<file path="src/rtl/riscv_muldiv.sv">
// riscv_muldiv: RV32M/RV64M multiply/divide unit.
//   Multiply: shift-add, MUL_STEP multiplier bits per cycle, stops early when the
//   remaining multiplier is zero. Divide: restoring, one quotient bit per cycle,
//   starting at the highest nonzero byte of the dividend magnitude.
// Ports:
//   clock, reset            - rising-edge clock, synchronous active-high reset
//   in_valid/in_ready       - request handshake (ready only in IDLE)
//   in_funct3, in_s1, in_s2 - operation (M-extension funct3) and operands
//   flush                   - abandon any operation in flight
//   out_valid/out_ready     - result handshake; out_result is zero unless valid
//   busy                    - operation in CALC or DONE
module riscv_muldiv #(
    parameter int XLEN     = 32,
    parameter int MUL_STEP = 1
) (
    input  logic            clock,
    input  logic            reset,
    input  logic            in_valid,
    output logic            in_ready,
    input  logic [2:0]      in_funct3,
    input  logic [XLEN-1:0] in_s1,
    input  logic [XLEN-1:0] in_s2,
    input  logic            flush,
    output logic            out_valid,
    input  logic            out_ready,
    output logic [XLEN-1:0] out_result,
    output logic            busy
);
    localparam int CW = $clog2(XLEN) + 1;
    localparam logic [XLEN-1:0] SMIN = {1'b1, {(XLEN-1){1'b0}}};

    typedef enum logic [1:0] {IDLE, CALC, DONE} state_t;

    state_t              state_q;
    logic [2:0]          funct_q;
    logic                neg_q;
    logic [2*XLEN-1:0]   acc_q, mcand_q;
    logic [XLEN-1:0]     opb_q;      // multiplier (shifted down) or divisor
    logic [XLEN-1:0]     dvd_q;      // dividend bits in, quotient bits out
    logic [XLEN-1:0]     rem_q;
    logic [CW-1:0]       cnt_q;
    logic                out_valid_q;
    logic [XLEN-1:0]     out_result_q;

    // ---------------- accept-cycle decode ----------------
    logic            s1_sgn, s2_sgn, neg_d, fast_d;
    logic [XLEN-1:0] a_mag, b_mag, fast_res_d, dvd_init;
    int              nbytes;

    always_comb begin
        s1_sgn = 1'b0;
        s2_sgn = 1'b0;
        case (in_funct3)
            3'd0, 3'd1, 3'd4, 3'd6: begin
                s1_sgn = in_s1[XLEN-1];
                s2_sgn = in_s2[XLEN-1];
            end
            3'd2:    s1_sgn = in_s1[XLEN-1];
            default: ;
        endcase
        a_mag = s1_sgn ? -in_s1 : in_s1;
        b_mag = s2_sgn ? -in_s2 : in_s2;
        // remainder takes the dividend's sign; everything else the product of signs
        neg_d = (in_funct3 == 3'd6) ? s1_sgn : (s1_sgn ^ s2_sgn);

        fast_d     = 1'b0;
        fast_res_d = '0;
        if (!in_funct3[2]) begin
            fast_d = (in_s1 == '0) || (in_s2 == '0);
        end else if (in_s2 == '0) begin
            fast_d     = 1'b1;
            fast_res_d = in_funct3[1] ? in_s1 : '1;
        end else if (!in_funct3[0] && in_s1 == SMIN && in_s2 == '1) begin
            fast_d     = 1'b1;
            fast_res_d = in_funct3[1] ? '0 : in_s1;
        end

        // skip leading zero bytes of the dividend (at least one byte processed)
        nbytes = 1;
        for (int i = 0; i < XLEN/8; i++)
            if (a_mag[8*i +: 8] != 8'd0) nbytes = i + 1;
        dvd_init = a_mag << (XLEN - 8*nbytes);
    end

    // ---------------- CALC-cycle datapath ----------------
    logic [2*XLEN-1:0] acc_d, prod;
    logic [XLEN-1:0]   opb_d, dvd_d, rem_d, qr, res_d;
    logic [XLEN:0]     rem_t, diff;
    logic              qbit, last;

    always_comb begin
        acc_d = acc_q;
        for (int i = 0; i < MUL_STEP; i++)
            if (opb_q[i]) acc_d = acc_d + (mcand_q << i);
        opb_d = opb_q >> MUL_STEP;

        rem_t = {rem_q, dvd_q[XLEN-1]};
        diff  = rem_t - {1'b0, opb_q};
        qbit  = ~diff[XLEN];           // no borrow: partial remainder >= divisor
        rem_d = qbit ? diff[XLEN-1:0] : rem_t[XLEN-1:0];
        dvd_d = {dvd_q[XLEN-2:0], qbit};

        last = funct_q[2] ? (cnt_q == CW'(1)) : (opb_d == '0);

        prod = neg_q ? -acc_d : acc_d;
        qr   = funct_q[1] ? rem_d : dvd_d;
        if (funct_q[2])          res_d = neg_q ? -qr : qr;
        else if (funct_q == 3'd0) res_d = prod[XLEN-1:0];
        else                     res_d = prod[2*XLEN-1:XLEN];
    end

    // ---------------- FSM ----------------
    always_ff @(posedge clock) begin
        if (reset || flush) begin
            state_q      <= IDLE;
            out_valid_q  <= 1'b0;
            out_result_q <= '0;
        end else begin
            case (state_q)
                IDLE: if (in_valid) begin
                    funct_q <= in_funct3;
                    neg_q   <= neg_d;
                    acc_q   <= '0;
                    mcand_q <= {{XLEN{1'b0}}, a_mag};
                    opb_q   <= b_mag;
                    dvd_q   <= dvd_init;
                    rem_q   <= '0;
                    cnt_q   <= CW'(8*nbytes);
                    if (fast_d) begin
                        out_result_q <= fast_res_d;
                        out_valid_q  <= 1'b1;
                        state_q      <= DONE;
                    end else begin
                        state_q      <= CALC;
                    end
                end
                CALC: begin
                    if (funct_q[2]) begin
                        dvd_q <= dvd_d;
                        rem_q <= rem_d;
                        cnt_q <= cnt_q - CW'(1);
                    end else begin
                        acc_q   <= acc_d;
                        mcand_q <= mcand_q << MUL_STEP;
                        opb_q   <= opb_d;
                    end
                    if (last) begin
                        out_result_q <= res_d;
                        out_valid_q  <= 1'b1;
                        state_q      <= DONE;
                    end
                end
                DONE: if (out_ready) begin
                    out_result_q <= '0;
                    out_valid_q  <= 1'b0;
                    state_q      <= IDLE;
                end
                default: state_q <= IDLE;
            endcase
        end
    end

    assign in_ready   = (state_q == IDLE);
    assign busy       = (state_q != IDLE);
    assign out_valid  = out_valid_q;
    assign out_result = out_result_q;
endmodule

</file>
<file path="config.mk">
export PLATFORM = asap7
export DESIGN_NAME = riscv_muldiv
export DESIGN_NICKNAME = d
export VERILOG_FILES = /design/src/rtl/riscv_muldiv.sv
export SDC_FILE = /design/constraint.sdc
export NUM_CORES = 1
export LEC_CHECK = 0
export ABC_AREA = 0
export BUFFER_PORTS_ARGS = -buffer_cell BUFx4_ASAP7_75t_R
export CAP_MARGIN = 25
export CORE_MARGIN = 3
export CORE_UTILIZATION = 52
export CORNER = TC
export CTS_BUF_LIST = BUFx8_ASAP7_75t_R BUFx16f_ASAP7_75t_R
export CTS_CLUSTER_DIAMETER = 8
export DETAILED_ROUTE_END_ITERATION = 6
export PLACE_DENSITY = 0.71
export SLEW_MARGIN = 0
export SYNTH_ARGS = -nofsm -noshare
export SYNTH_HDL_FRONTEND = slang
export SYNTH_SLANG_ARGS = --single-unit
</file>
<file path="constraint.sdc">
# times in ps, capacitances in fF
create_clock -name clock -period 1400 [get_ports clock]
set_input_delay 0 -clock clock [delete_from_list [all_inputs] [get_ports clock]]
set_output_delay 0 -clock clock [all_outputs]
set_load 10 [all_outputs]
</file>
==> results of run 1 <==
==> path summary, 6_finish.rpt <==
kind,start,end,cells after the start
min reg2reg,dvd_q[28],dvd_q[28],1
min,in_s2[19],opb_q[19],7
max reg2reg,opb_q[0],out_result[28],18
max,opb_q[0],out_result[28],18
==> kinds of logic after synthesis <==
kind of cell	after synthesis
AOI/OAI and AO/OA	1338
xor gates and xnor gates	306
adders and majority gates	47
buffers and inverters	577
DFF	269
and+or+nand+nor	1522
==> placed cells by master, fill, tap and decap left out, types with 110 or more instances in the layout <==
master    count
BUFx2       222
OR3x1       215
AND4x1      128
AND3x1      186
AND2x2      279
AO21x1      322
XNOR2x2     196
NOR2x1      116
XOR2x2      110
OA211x2     184
OA21x2      183
INVx1       256
DFFHQNx1    266
NAND2x1     262
OR2x2       122
==> state kept, by name, indices dropped and copies added, names as in the netlist <==
signal and cells:
out_valid 1, cnt_q 6, dvd_q 32, mcand_q 64
out_result 32, funct_q 3, state_q 2, acc_q 64
neg_q 1, rem_q 32, opb_q 32
==> power by group through the flow <==
stage	sequential [W]	combinational (W)	clock, W
after floorplan	0.000304	0.000508	0
after global placement	0.000341	0.000547	0
after detailed placement	0.000341	0.000549	0
after CTS	0.000334	0.000564	0.000301
after global routing	0.000337	0.000589	0.000310
final	0.000335	0.000576	0.000302
==> worst max-delay path, stage by stage (launching register included) <==
cell,delay [ps]
DFFHQNx3,132
INVx2,110
AND2x2,50
FAx1,29
MAJx2,38
OA21x2,27
AO21x1,27
AOI221x1,44
OA21x2,57
OA21x2,73
XNOR2x2,107
NAND2x1,39
AOI22x1,68
AO31x2,48
AND4x1,37
XNOR2x2,37
OA211x2,31
AOI221x1,15
BUFx2,23
==> per-stage QoR <==
stage	power, W	cells
2_1_floorplan	0.000812	4059
3_3_place_gp	0.000888	4154
3_5_place_dp	0.000890	4156
4_1_cts	0.00120	4432
5_1_grt	0.00124	4432
6_report	0.00121	4432
==> final cells by class <==
| class | count | area (um^2) |
|---|---|---|
| Fill cell | 4771 | 399 |
| Timing Repair Buffer | 359 | 30.2 |
| Sequential cell | 269 | 78.5 |
| Inverter | 259 | 11.4 |
| Clock inverter | 18 | 4.65 |
| Tap cell | 278 | 8.11 |
| Multi-Input combinational cell | 3213 | 362 |
| Clock buffer | 36 | 10.7 |
==> routing by layer <==
metal / up-vias / share of wire / global-route usage
M7: - / 0 / 0
M6: 0 / 0.0020 / 0.000974
M5: 23 / 0.021 / 0.0174
M4: 285 / 0.19 / 0.0709
M3: 4000 / 0.44 / 0.241
M2: 22806 / 0.35 / 0.311
M1: 15040 / - / -
==> synth_stat cells <==
cell type	instances	area, um^2
AND2x2	279	24.4
AND3x1	186	16.3
AND4x1	128	13.1
AND5x1	34	3.97
AO211x2	31	7.23
AO21x1	322	28.2
AO221x1	46	6.71
AO222x2	3	0.525
AO22x1	23	3.02
AO31x2	27	6.30
AO32x1	108	12.6
AOI211x1	52	9.10
AOI21x1	107	12.5
AOI221x1	19	3.88
AOI22x1	13	1.90
BUFx2	316	23.0
BUFx3	2	0.175
DFFHQNx1	269	78.4
FAx1	2	0.408
INVx1	258	11.3
INVx2	1	0.0583
MAJx2	45	5.90
NAND2x1	262	22.9
NAND3x1	44	7.06
NOR2x1	116	10.1
NOR3x1	32	5.13
OA211x2	184	21.5
OA21x2	183	18.7
OA221x2	3	0.700
OA222x2	4	0.700
OA22x2	7	1.02
OA31x2	21	4.59
OA33x2	4	0.583
OAI21x1	102	11.9
OAI22x1	79	11.5
OR2x2	122	10.7
OR3x1	215	18.8
OR4x1	73	7.45
OR5x1	31	3.62
XNOR2x2	196	31.4
XOR2x2	110	17.6
==> metrics.sh, run 1 <==
YOSYS.AREA_SHARE.SIMPLE=0.302
WORSTHOLDPATHTYPE='in -> reg'
YS_SEQ_AREA_FRAC=0.165
SYNTH_FA_HA_AREA_FRAC=0.0133
ENDPOINT_KIND='flop'
GLOBALROUTEOVERFLOWTOTAL=0
REMAINING_DRCS=0
FINAL_ANTENNA_NET_COUNT=0
FINAL_CORE_UTIL=0.559
TIMING.MAX_CAP.VIOLATIONS=0
CLOCK_TREE.ROOT_CELL='BUFx8'
FINAL.SETUP.WORST_SLACK_PS=372
PWR-SHARE-COMB=0.475
POST_CTS.RESIZED_INSTANCES=0
GRT_SETUP_UNREPAIRED='no'
WORST_CLOCK_SKEW_PS=16.0
SYNTH_CELL_TYPES=41
SETUP.REG_TO_REG.WORST_SLACK_PS=372
DETAILED_PLACE_HPWL_UM=11700
PLACED_CELL_AREA_UM2=474
ROWS=111
FINALSETUPVIOLATIONS=0
LAYOUT-DRIVE-GT1-SHARE=0.394
REG_POWER_FRAC=0.276
WL_PER_CELL_UM=3.45
PLACEABLECOREAREA_UM2=905
MAX_FREQ_GHz=0.973
TOTAL_LEAKAGE_POWER_nW=473
FLOORPLAN.INITIALDENSITY=0.525
MAX-SLEW-MARGIN-REL=0.0142
DIE_H_UM=36.2
VIA_COUNT=42154
GPL.FINAL_WEIGHTED_CONGESTION=0.688
WL_M3_UM=6660
ROUTE.M4.WL_UM=2970
CRIT_PATH_START_KIND='flop'
FINALWORSTPATHREQUIREDPERIOD_PS=1028
FIN_CRIT_SH=0.734
LARGEST_NET_DEGREE_AT_THE_START_OF_GLOBAL_ROUTING=62
CTS-BUFFERS-INSERTED=29
SYNTHESIS.YOSYS.WARNINGS=1
SYN-MEAN-INSTANCE-AREA_UM2=0.117
NETSWITCHINGFRACTION=0.406
SYNTH_CELLS=4059
TRITONCTS_NUM_SINKS=269
P_CLK_FRAC=0.249
DESIGN.DIE.AREA_UM2=1310
VIA_COUNT_OF_THE_FIRST_GLOBAL_ROUTING_PASS=34325
SYNTH-COMPOUND-AREA-SHARE=0.343
CRIT_TYPE='reg -> reg'
DESIGN.FINAL.NETS=4205
GRT_FIRST_PASS_WIRELENGTH_UM=21600
TRITONCTS='done'
WL_M2_UM=5300
INTPOWER_W=0.000719
TIMING.FINAL.HOLD_VIOLATIONS=0
HTREE_LEVELS=1
DRT-TOTAL-WL_UM=15300
NETSWITCHINGPOWER_W=0.000493
INSERTEDDIODECOUNT=0
WORST_SLEW_PIN_SLEW_PS=315
GRTUSAGETOTAL=0.131
IR_DROP_uV=1170
DETAIL_ROUTE.ITER0.VIOLATIONS=1277
FINAL_DESIGN_AREA_NO_FILL_UM2=506
SYNTH_COMB_AREA_LEADER='compound AO/OA/AOI/OAI gates'
CTS.CLK_SLEW.WORST_PATHS_PS=18
FINALHOLDWORSTSLACK_PS=4.98
PRECTSSETUPSLACK_PS=407
STATUS='complete, no violations'
CLK_LATENCY_PS=109
CP_DATA_ARRIVAL_TIME_PS=1120
POWER_PER_CELL_AREA_nW_PER_UM2=2400
VIASPERCELL=9.51
POST_SYNTHESIS_TO_FINAL_LAYOUT_AREA_GROWTH_PCT=6.43
FLOORPLAN.DIE.WIDTH_UM=36.2
NETLIST_AREA_UM2=475
TIMING.SETUP.TNS_PS=0
MAX-CLOCK-PATH-BUFFERS=3
DRTPASS1ITERATIONS=6
CTS_SETUP_BUFFERS=0
CP_MAX_FANOUT=53
CRITICAL_PATH_DATA_REQUIRED_TIME_PS=1492
NUM_IO_PINS=107
SLEW_VIOL_FINAL=0
CTS_HOLD_REPAIR.BUFFERS=222
SEQ_CELLS_POST_SYNTH=269
SYNTHXORXNORAREAFRAC=0.103
SYNTHESIS.NETS=4133
PORTBUFFERS=106
Note: power is estimated with default switching activity, not from simulation.
==> run 2, diff against run 1 <==
- ABC_AREA: 0 -> 1
- clock period: 1400 -> 960 ps (I/O delays scaled with it)
==> run 2 against run 1 <==
Clock-buffer cell count rose by 4. Via count fell by 8.7%. Design area is 1.1% higher. Global-route usage shrank 1.0 points. Utilization rose by 1.3 points. Largest cell class unchanged. Sequential share of layout area fell by 0.18 points. The flow now finishes with violations (max-slew violations). Hold slack better by 1.1 ps. Critical endpoint is now out_result[12]. Synthesized cell count increased by 6.3%. Cell count rose by 7.7%. Sequential power increased by 41%. Total power grew 56%. First-iteration DRC count shrank 49%.
==> metrics.sh, run 2 <==
FLOORPLAN.DIE.WIDTH_UM=36.2  # about the same
STATUS='finished with violations'
CLK_LATENCY_PS=101  # -9 ps
WORST_SLEW_PIN_SLEW_PS=334  # +18.7 ps
CTS-BUFFERS-INSERTED=36  # +24%
WORST_SETUP_PATH_STARTPOINT='opb_q[0]'
VIA_COUNT=38482  # -8.7%
ENDPOINT_KIND='flop'
DETAILED_PLACE_HPWL_UM=11000  # -6.2%
SYNTH_AREA_LEADERS='DFFHQNx1 17%, OAI21x1 11%, AOI21x1 11%'
SYNTH_CELL_TYPES=50  # +22%
SYNTH_ASYNC_SR_FLOP_SHARE=0  # unchanged
YOSYSTOPAREACELLSHARE=0.165  # +0.000244
FIN_CRIT_SH=0.763  # +0.0293
SEQ_CELLS_POST_SYNTH=269  # unchanged
HTREE_LEVELS=2  # +1
INSERTEDDIODECOUNT=0  # unchanged
DIE_H_UM=36.2  # about the same
CPMAXSTAGEDELAYCELL='INVx4'
DRTPASS1ITERATIONS=4  # -2
GRTUSAGETOTAL=0.121  # -0.0101
PORTBUFFERS=106  # unchanged
SLOWEST_DELAY_PS=59  # -73 ps
MAX-CLOCK-PATH-BUFFERS=3  # unchanged
CP_DATA_ARRIVAL_TIME_PS=815  # -305 ps
PATH_CELLS='BUFx3 -> INVx4 -> BUFx10 -> NOR2x1 -> AOI21x1 -> NAND2x1 -> INVx1 -> NAND2x1 -> NOR2x1 -> NAND3x1 -> NOR2x2 -> NAND2x2 -> OAI21x1 -> XOR2x2 -> AO21x1 -> NAND2x1 -> OA21x2'
LARGEST_REGISTERS='acc_q x64, mcand_q x64'
SYNTHFLOPTYPE='DFFHQNx1'
SYN-MEAN-INSTANCE-AREA_UM2=0.110  # -6.1%
HP_START='in_s1[30]'
SYNTHESIS.YOSYS.WARNINGS=1  # unchanged
TIMING.MAX_CAP.VIOLATIONS=0  # unchanged
LAYOUT_COMMONEST_CELL='INVx1'
MAX-SLEW-MARGIN-REL=-0.0444  # -0.0586
DESIGN.FINAL.NETS=4545  # +8.1%
FLOORPLAN.INITIALDENSITY=0.530  # +0.00494
TIMING.FINAL.HOLD_VIOLATIONS=0  # unchanged
WORST_HOLD_PATH.NUM_CELLS=6  # -1
CLOCK_TREE.ROOT_CELL='BUFx8'
CTS_SETUP_BUFFERS=0  # unchanged
LARGEST_NET_DEGREE_AT_THE_START_OF_GLOBAL_ROUTING=110  # +77%
CRIT_TYPE='reg -> reg'
PATH_DELAY_FAMILY='simple AND/OR/NAND/NOR gates'
WORST_CLOCK_SKEW_PS=13.8  # -2.21 ps
DETAIL_ROUTE.ITER0.VIOLATIONS=646  # -49%
NUM_IO_PINS=107  # unchanged
POWER_PER_CELL_AREA_nW_PER_UM2=3700  # +54%
REMAINING_DRCS=0  # unchanged
FAILED_CHECKS='max-slew violations'
YOSYS.CELL_COUNT.TOP_TYPE='INVx1'
SYNTH_TOP_CELLS_BY_COUNT='557 x INVx1, 547 x NOR2x1, 486 x NAND2x1'
FINALSETUPVIOLATIONS=0  # unchanged
R2R-START='opb_q[0]'
FINALHOLDWORSTSLACK_PS=6.12  # +1.14 ps
NETLIST.TOP_CELL.BY_AREA='DFFHQNx1'
TRITONCTS_NUM_SINKS=269  # unchanged
TOTAL_LEAKAGE_POWER_nW=456  # -3.5%
DRT-TOTAL-WL_UM=13700  # -10%
YS_SEQ_AREA_FRAC=0.165  # +0.000244
FINAL_CELL_MIX='552 x INVx1, 547 x NOR2x1, 486 x NAND2x1'
SYNTH_CELLS=4315  # +6.3%
GLOBALROUTEOVERFLOWTOTAL=0  # unchanged
MAX_FREQ_GHz=1.36  # +40%
TRITONCTS='done'
TIMING.SETUP.TNS_PS=0  # unchanged
VIASPERCELL=8.06  # -15%
FINALWORSTPATHREQUIREDPERIOD_PS=733  # -295 ps
CRIT_CELLS=17  # -1
DESIGN.DIE.AREA_UM2=1310  # -0.12%
ROWS=110  # -0.90%
CRIT_PATH_START_KIND='flop'
CRITICAL_PATH_DATA_REQUIRED_TIME_PS=1042  # -450 ps
POST_SYNTHESIS_TO_FINAL_LAYOUT_AREA_GROWTH_PCT=7.80
RR_WORST_DEPTH=17  # -1
SYNTHESIS.NETS=4389  # +6.2%
GPL.FINAL_WEIGHTED_CONGESTION=0.658  # -4.3%
VIA_COUNT_OF_THE_FIRST_GLOBAL_ROUTING_PASS=33590  # -2.1%
NETLIST_AREA_UM2=474  # -0.15%
WORSTHOLDPATHTYPE='in -> reg'
CRIT_TOP_CELL='NAND2x1'
GRT_SETUP_UNREPAIRED='no'
CP_MAX_FANOUT=109  # +110%
SLEW_VIOL_FINAL=34  # +34
IR_DROP_uV=1880  # +62%
CRITICAL_PATH.N_BUFFERS_INVERTERS=4  # +2
LAYOUT-DRIVE-GT1-SHARE=0.242  # -0.152
FINAL_ANTENNA_NET_COUNT=0  # unchanged
CTS.CLK_SLEW.WORST_PATHS_PS=15  # -3 ps
PLACEABLECOREAREA_UM2=895  # -1.1%
GRT_FIRST_PASS_WIRELENGTH_UM=19900  # -8.0%
WL_PER_CELL_UM=2.87  # -17%
run 2: cell types whose count changed in the layout (fill, tap and decap cells not counted), moves of 134 or more:
cell | before | now
NOR2x1 | 116 | 547
INVx1 | 256 | 552
OA211x2 | 184 | 2
OAI21x1 | 102 | 437
OR3x1 | 215 | 16
AND3x1 | 186 | 52
NAND2x1 | 262 | 486
AOI21x1 | 107 | 430
run 2: power by group:
part           leakage [nW]  switching (W)  internal (W)
clock network          23.9       0.000208      0.000290
registers              60.0      0.0000703      0.000401
logic                   372       0.000547      0.000372
run 2: worst paths after layout:
| check | endpoint | slack, ps |
|---|---|---|
| max | out_result[12] | 227 |
| max reg2reg | out_result[12] | 227 |
| min | out_result[30] | 6 |
| min reg2reg | cnt_q[5] | 53 |
run 2: repair_timing:
item / in CTS / in global routing
resized for setup: 0 / 0
hold buffers: 227 / 0
endpoints found under the setup margin: 0 / 0
endpoints found under the hold margin: 132 / 0
run 2: kinds of logic (layout without fill, tap and decap cells):
group,after synthesis,in the layout,share of synthesized area
buffers and inverters,815,999,0.0941
adder cells (fa/ha/maj),6,6,0.00197
flip-flops,269,269,0.165
AO/OA/AOI/OAI,1481,1481,0.350
XOR/XNOR,293,293,0.0992
AND/OR/NAND/NOR,1451,1451,0.289
run 2: routing by layer:
metal / part of all wire / up-vias / wire length [um] / global-route usage
M7: 0 / - / 0 / 0
M3: 0.48 / 2731 / 6580 / 0.245
M2: 0.36 / 21097 / 4870 / 0.280
M6: 0.000073 / 0 / 1 / 0
M4: 0.14 / 213 / 1900 / 0.0396
M5: 0.025 / 2 / 346 / 0.0210
M1: - / 14439 / - / -
run 2: worst register-to-register path, stage delays in order (launching register included):
cell	delay, ps
DFFHQNx2	58
BUFx3	51
INVx4	96
BUFx10	56
NOR2x1	100
AOI21x1	30
NAND2x1	39
INVx1	15
NAND2x1	20
NOR2x1	30
NAND3x1	42
NOR2x2	30
NAND2x2	19
OAI21x1	22
XOR2x2	46
AO21x1	25
NAND2x1	13
OA21x2	23
run 2: final cells by class:
class	count	area (um^2)
repair buffers	357	29.9
clock inverters	26	5.85
clock buffers	40	12.1
flip-flops and latches	269	78.5
well taps	276	8.05
multi-input cells	3231	351
inverters	576	25.7
fillers	4960	384
run 2: metrics by stage:
stage	instances	instance area (um^2)	setup WS, ps	total power [W]	utilization
after global placement	4482	477	266	0.00136	0.533
after floorplan	4315	474	365	0.00127	-
after CTS	4775	511	250	0.00188	0.571
after detailed placement	4482	477	255	0.00136	0.533
after global routing	4775	511	206	0.00194	0.571
final	4775	511	227	0.00189	0.571
==> run 3, diff against run 2 <==
- PLACE_DENSITY: 0.71 -> 0.73
- clock period: 960 -> 670 ps (I/O delays scaled with it)
==> run 3 against run 2 <==
The run still ends with max-slew violations unresolved. Clock-buffer cell count is 1 lower. Hold slack better by 0.48 ps. Clock skew is 0.66 ps lower. Critical path depth is 3 higher. Wire length is 0.38% higher. Register-to-register slack worse by 210 ps. First-iteration DRC count is 8.7% lower. Flip-flop and latch count stayed put. Via count is 0.96% higher. Maximum frequency is 13% higher. Combinational power is 46% higher. Largest cell class unchanged. Global-route usage hardly changed.
==> metrics.sh, run 3 (same netlist as run 2, synthesis figures left out) <==
LARGEST_NET_DEGREE_AT_THE_START_OF_GLOBAL_ROUTING=104  # -5.5%
PATH_CELLS='XOR2x2 -> NAND2x1 -> NOR2x1 -> NAND2x1 -> NOR2x1 -> NAND2x1 -> NAND2x1 -> XOR2x2 -> AOI21x1 -> NAND2x1 -> NOR2x1 -> NAND2x1 -> OAI21x1 -> NAND2x1 -> NOR2x2 -> OAI21x1 -> AND2x2 -> OAI21x1 -> NAND3x1 -> AOI21x1'
HTREE_LEVELS=2  # unchanged
CLOCK_TREE.ROOT_CELL='BUFx8'
POWER_W=0.00264  # +40%
TRITONCTS_NUM_SINKS=269  # unchanged
GRT_FIRST_PASS_WIRELENGTH_UM=19900  # +0.23%
ROWS=110  # unchanged
CRIT_TYPE='reg -> reg'
FAILED_CHECKS='max-slew violations'
DETAIL_ROUTE.ITER0.VIOLATIONS=590  # -8.7%
FIN_CRIT_SH=0.972  # +0.208
FINAL_ANTENNA_NET_COUNT=0  # unchanged
WL_PER_CELL_UM=2.86  # -0.39%
GLOBALROUTEOVERFLOWTOTAL=0  # unchanged
CTS.CLK_SLEW.WORST_PATHS_PS=15  # about the same
INSTANCES_NO_FILL=4812  # +0.77%
R2R-END='out_result[26]'
STATUS='finished with violations'
CRITICAL_PATH.N_BUFFERS_INVERTERS=0  # -4
FLOORPLAN.DIE.WIDTH_UM=36.2  # unchanged
RR_WORST_DEPTH=20  # +3
CLK_LATENCY_PS=98  # -3 ps
TRITONCTS='done'
PLACED_CELL_AREA_UM2=481  # +0.98%
WORST_HOLD_PATH.ENDPOINT='out_result[3]'
FINAL_CELL_MIX='553 x INVx1, 547 x NOR2x1, 485 x NAND2x1'
MAX_FREQ_GHz=1.54  # +13%
POST_SYNTHESIS_TO_FINAL_LAYOUT_AREA_GROWTH_PCT=8.05
FLOORPLAN.INITIALDENSITY=0.530  # unchanged
VIASPERCELL=8.07  # +0.18%
LAYOUT-DRIVE-GT1-SHARE=0.249  # +0.00640
CRIT_TOP_CELL='NAND2x1'
VIA_COUNT=38850  # +0.96%
FINALWORSTPATHREQUIREDPERIOD_PS=651  # -82.0 ps
DESIGN.FINAL.NETS=4586  # +0.90%
PORTBUFFERS=106  # unchanged
DIE_H_UM=36.2  # unchanged
LAYOUT_COMMONEST_CELL='INVx1'
TIMING.SETUP.TNS_PS=0  # unchanged
TOTAL_LEAKAGE_POWER_nW=463  # +1.6%
WORSTHOLDPATHTYPE='in -> reg'
SETUP.REG_TO_REG.WORST_SLACK_PS=19  # -208 ps
WORST_SLEW_PIN_SLEW_PS=344  # +9.89 ps
INSERTEDDIODECOUNT=0  # unchanged
DRT-TOTAL-WL_UM=13800  # +0.38%
MAX-CLOCK-PATH-BUFFERS=3  # unchanged
MAX-SLEW-MARGIN-REL=-0.0753  # -0.0309
HP_START='in_s1[3]'
GRTUSAGETOTAL=0.121  # about the same
CRITICAL_PATH_DATA_REQUIRED_TIME_PS=750  # -292 ps
DRTPASS1ITERATIONS=4  # unchanged
SLEW_VIOL_FINAL=25  # -26%
SLOWEST_DELAY_PS=76  # +16 ps
REMAINING_DRCS=0  # unchanged
R2R-START='acc_q[13]'
TIMING.FINAL.HOLD_VIOLATIONS=0  # unchanged
DETAILED_PLACE_HPWL_UM=10900  # -0.28%
VIA_COUNT_OF_THE_FIRST_GLOBAL_ROUTING_PASS=33724  # +0.40%
CP_DATA_ARRIVAL_TIME_PS=731  # -84 ps
POWER_PER_CELL_AREA_nW_PER_UM2=5140  # +39%
FINALSETUPVIOLATIONS=0  # unchanged
PATH_DELAY_FAMILY='simple AND/OR/NAND/NOR gates'
CP_MAX_FANOUT=6  # -94%
FINAL_DESIGN_AREA_NO_FILL_UM2=512  # +0.23%
GRT_SETUP_UNREPAIRED='no'
WORST_CLOCK_SKEW_PS=13.2  # -0.659 ps
TIMING.MAX_CAP.VIOLATIONS=0  # unchanged
IR_DROP_uV=2500  # +33%
WORST_HOLD_PATH.NUM_CELLS=7  # +1
CRIT_PATH_START_KIND='flop'
GPL.FINAL_WEIGHTED_CONGESTION=0.664  # +0.90%
CELL_COUNT_AFTER_PLACEMENT=4530  # +1.1%
DESIGN.DIE.AREA_UM2=1310  # unchanged
PLACEABLECOREAREA_UM2=895  # unchanged
LARGEST_REGISTERS='acc_q x64, mcand_q x64'
CPMAXSTAGEDELAYCELL='DFFHQNx1'
ENDPOINT_KIND='flop'
CTS-BUFFERS-INSERTED=34  # -5.6%
NUM_IO_PINS=107  # unchanged
run 3: cell count changes in the layout (fill, tap and decap cells not counted), moves of 2 or more:
cell,change
BUFx8,+3
CKINVDCx12,-2
CKINVDCx8,-3
CKINVDCx11,-2
BUFx6f,+4
CKINVDCx10,-2
BUFx16f,-4
BUFx2,-11
BUFx10,+2
BUFx3,+47
run 3: report_power, final:
part / switching [W] / total, W / internal (W)
clock: 0.000258 / 0.000633 / 0.000375
sequential: 0.0000892 / 0.000665 / 0.000575
combinational: 0.000798 / 0.00134 / 0.000541
run 3: how the worst max path moves through the flow:
stage          startpoint             end  slack (ps)  depth (start not counted)
5_1_grt         dvd_q[31]  out_result[30]           4                         25
3_5_place_dp     opb_q[0]  out_result[23]          15                         23
3_3_place_gp     opb_q[0]  out_result[25]          25                         22
6_report        acc_q[13]  out_result[26]          19                         20
4_1_cts          opb_q[0]  out_result[31]          12                         23
2_1_floorplan    acc_q[0]  out_result[29]          75                         22
run 3: stage by stage:
step,utilization,hold WS [ps],worst slack (ps)
floorplan,-,8.20,75.4
global placement,0.538,34.7,24.6
detailed placement,0.538,34.5,15.4
CTS,0.572,0.206,12.2
global route,0.573,3.96,4.01
finish,0.573,6.59,19.0
run 3: area by class of cell:
| cell class | count | area [um^2] |
|---|---|---|
| flip-flops and latches | 269 | 78.5 |
| inverters | 576 | 25.7 |
| fillers | 4859 | 382 |
| repair buffers | 400 | 34.3 |
| multi-input cells | 3231 | 351 |
| clock inverters | 21 | 3.19 |
| clock buffers | 39 | 11.3 |
| well taps | 276 | 8.05 |
run 3: repair_timing:
action                                  CTS  global route
setup buffers                             0             6
hold buffers                            216             0
gates resized for setup                   0             3
endpoints found under the setup margin    0            12
endpoints found under the hold margin   131             0
run 3: worst min-delay path, stage by stage:
cell and delay (ps):
BUFx2 15, BUFx4 24, BUFx2 20, INVx1 12
AO21x1 18, AND2x2 19, AOI21x1 9
run 3: metal layers:
layer	GRT usage	wire length (um)
M5	0.0206	352
M3	0.241	6460
M4	0.0476	2150
M6	0.00209	37
M2	0.277	4750
M7	0	0
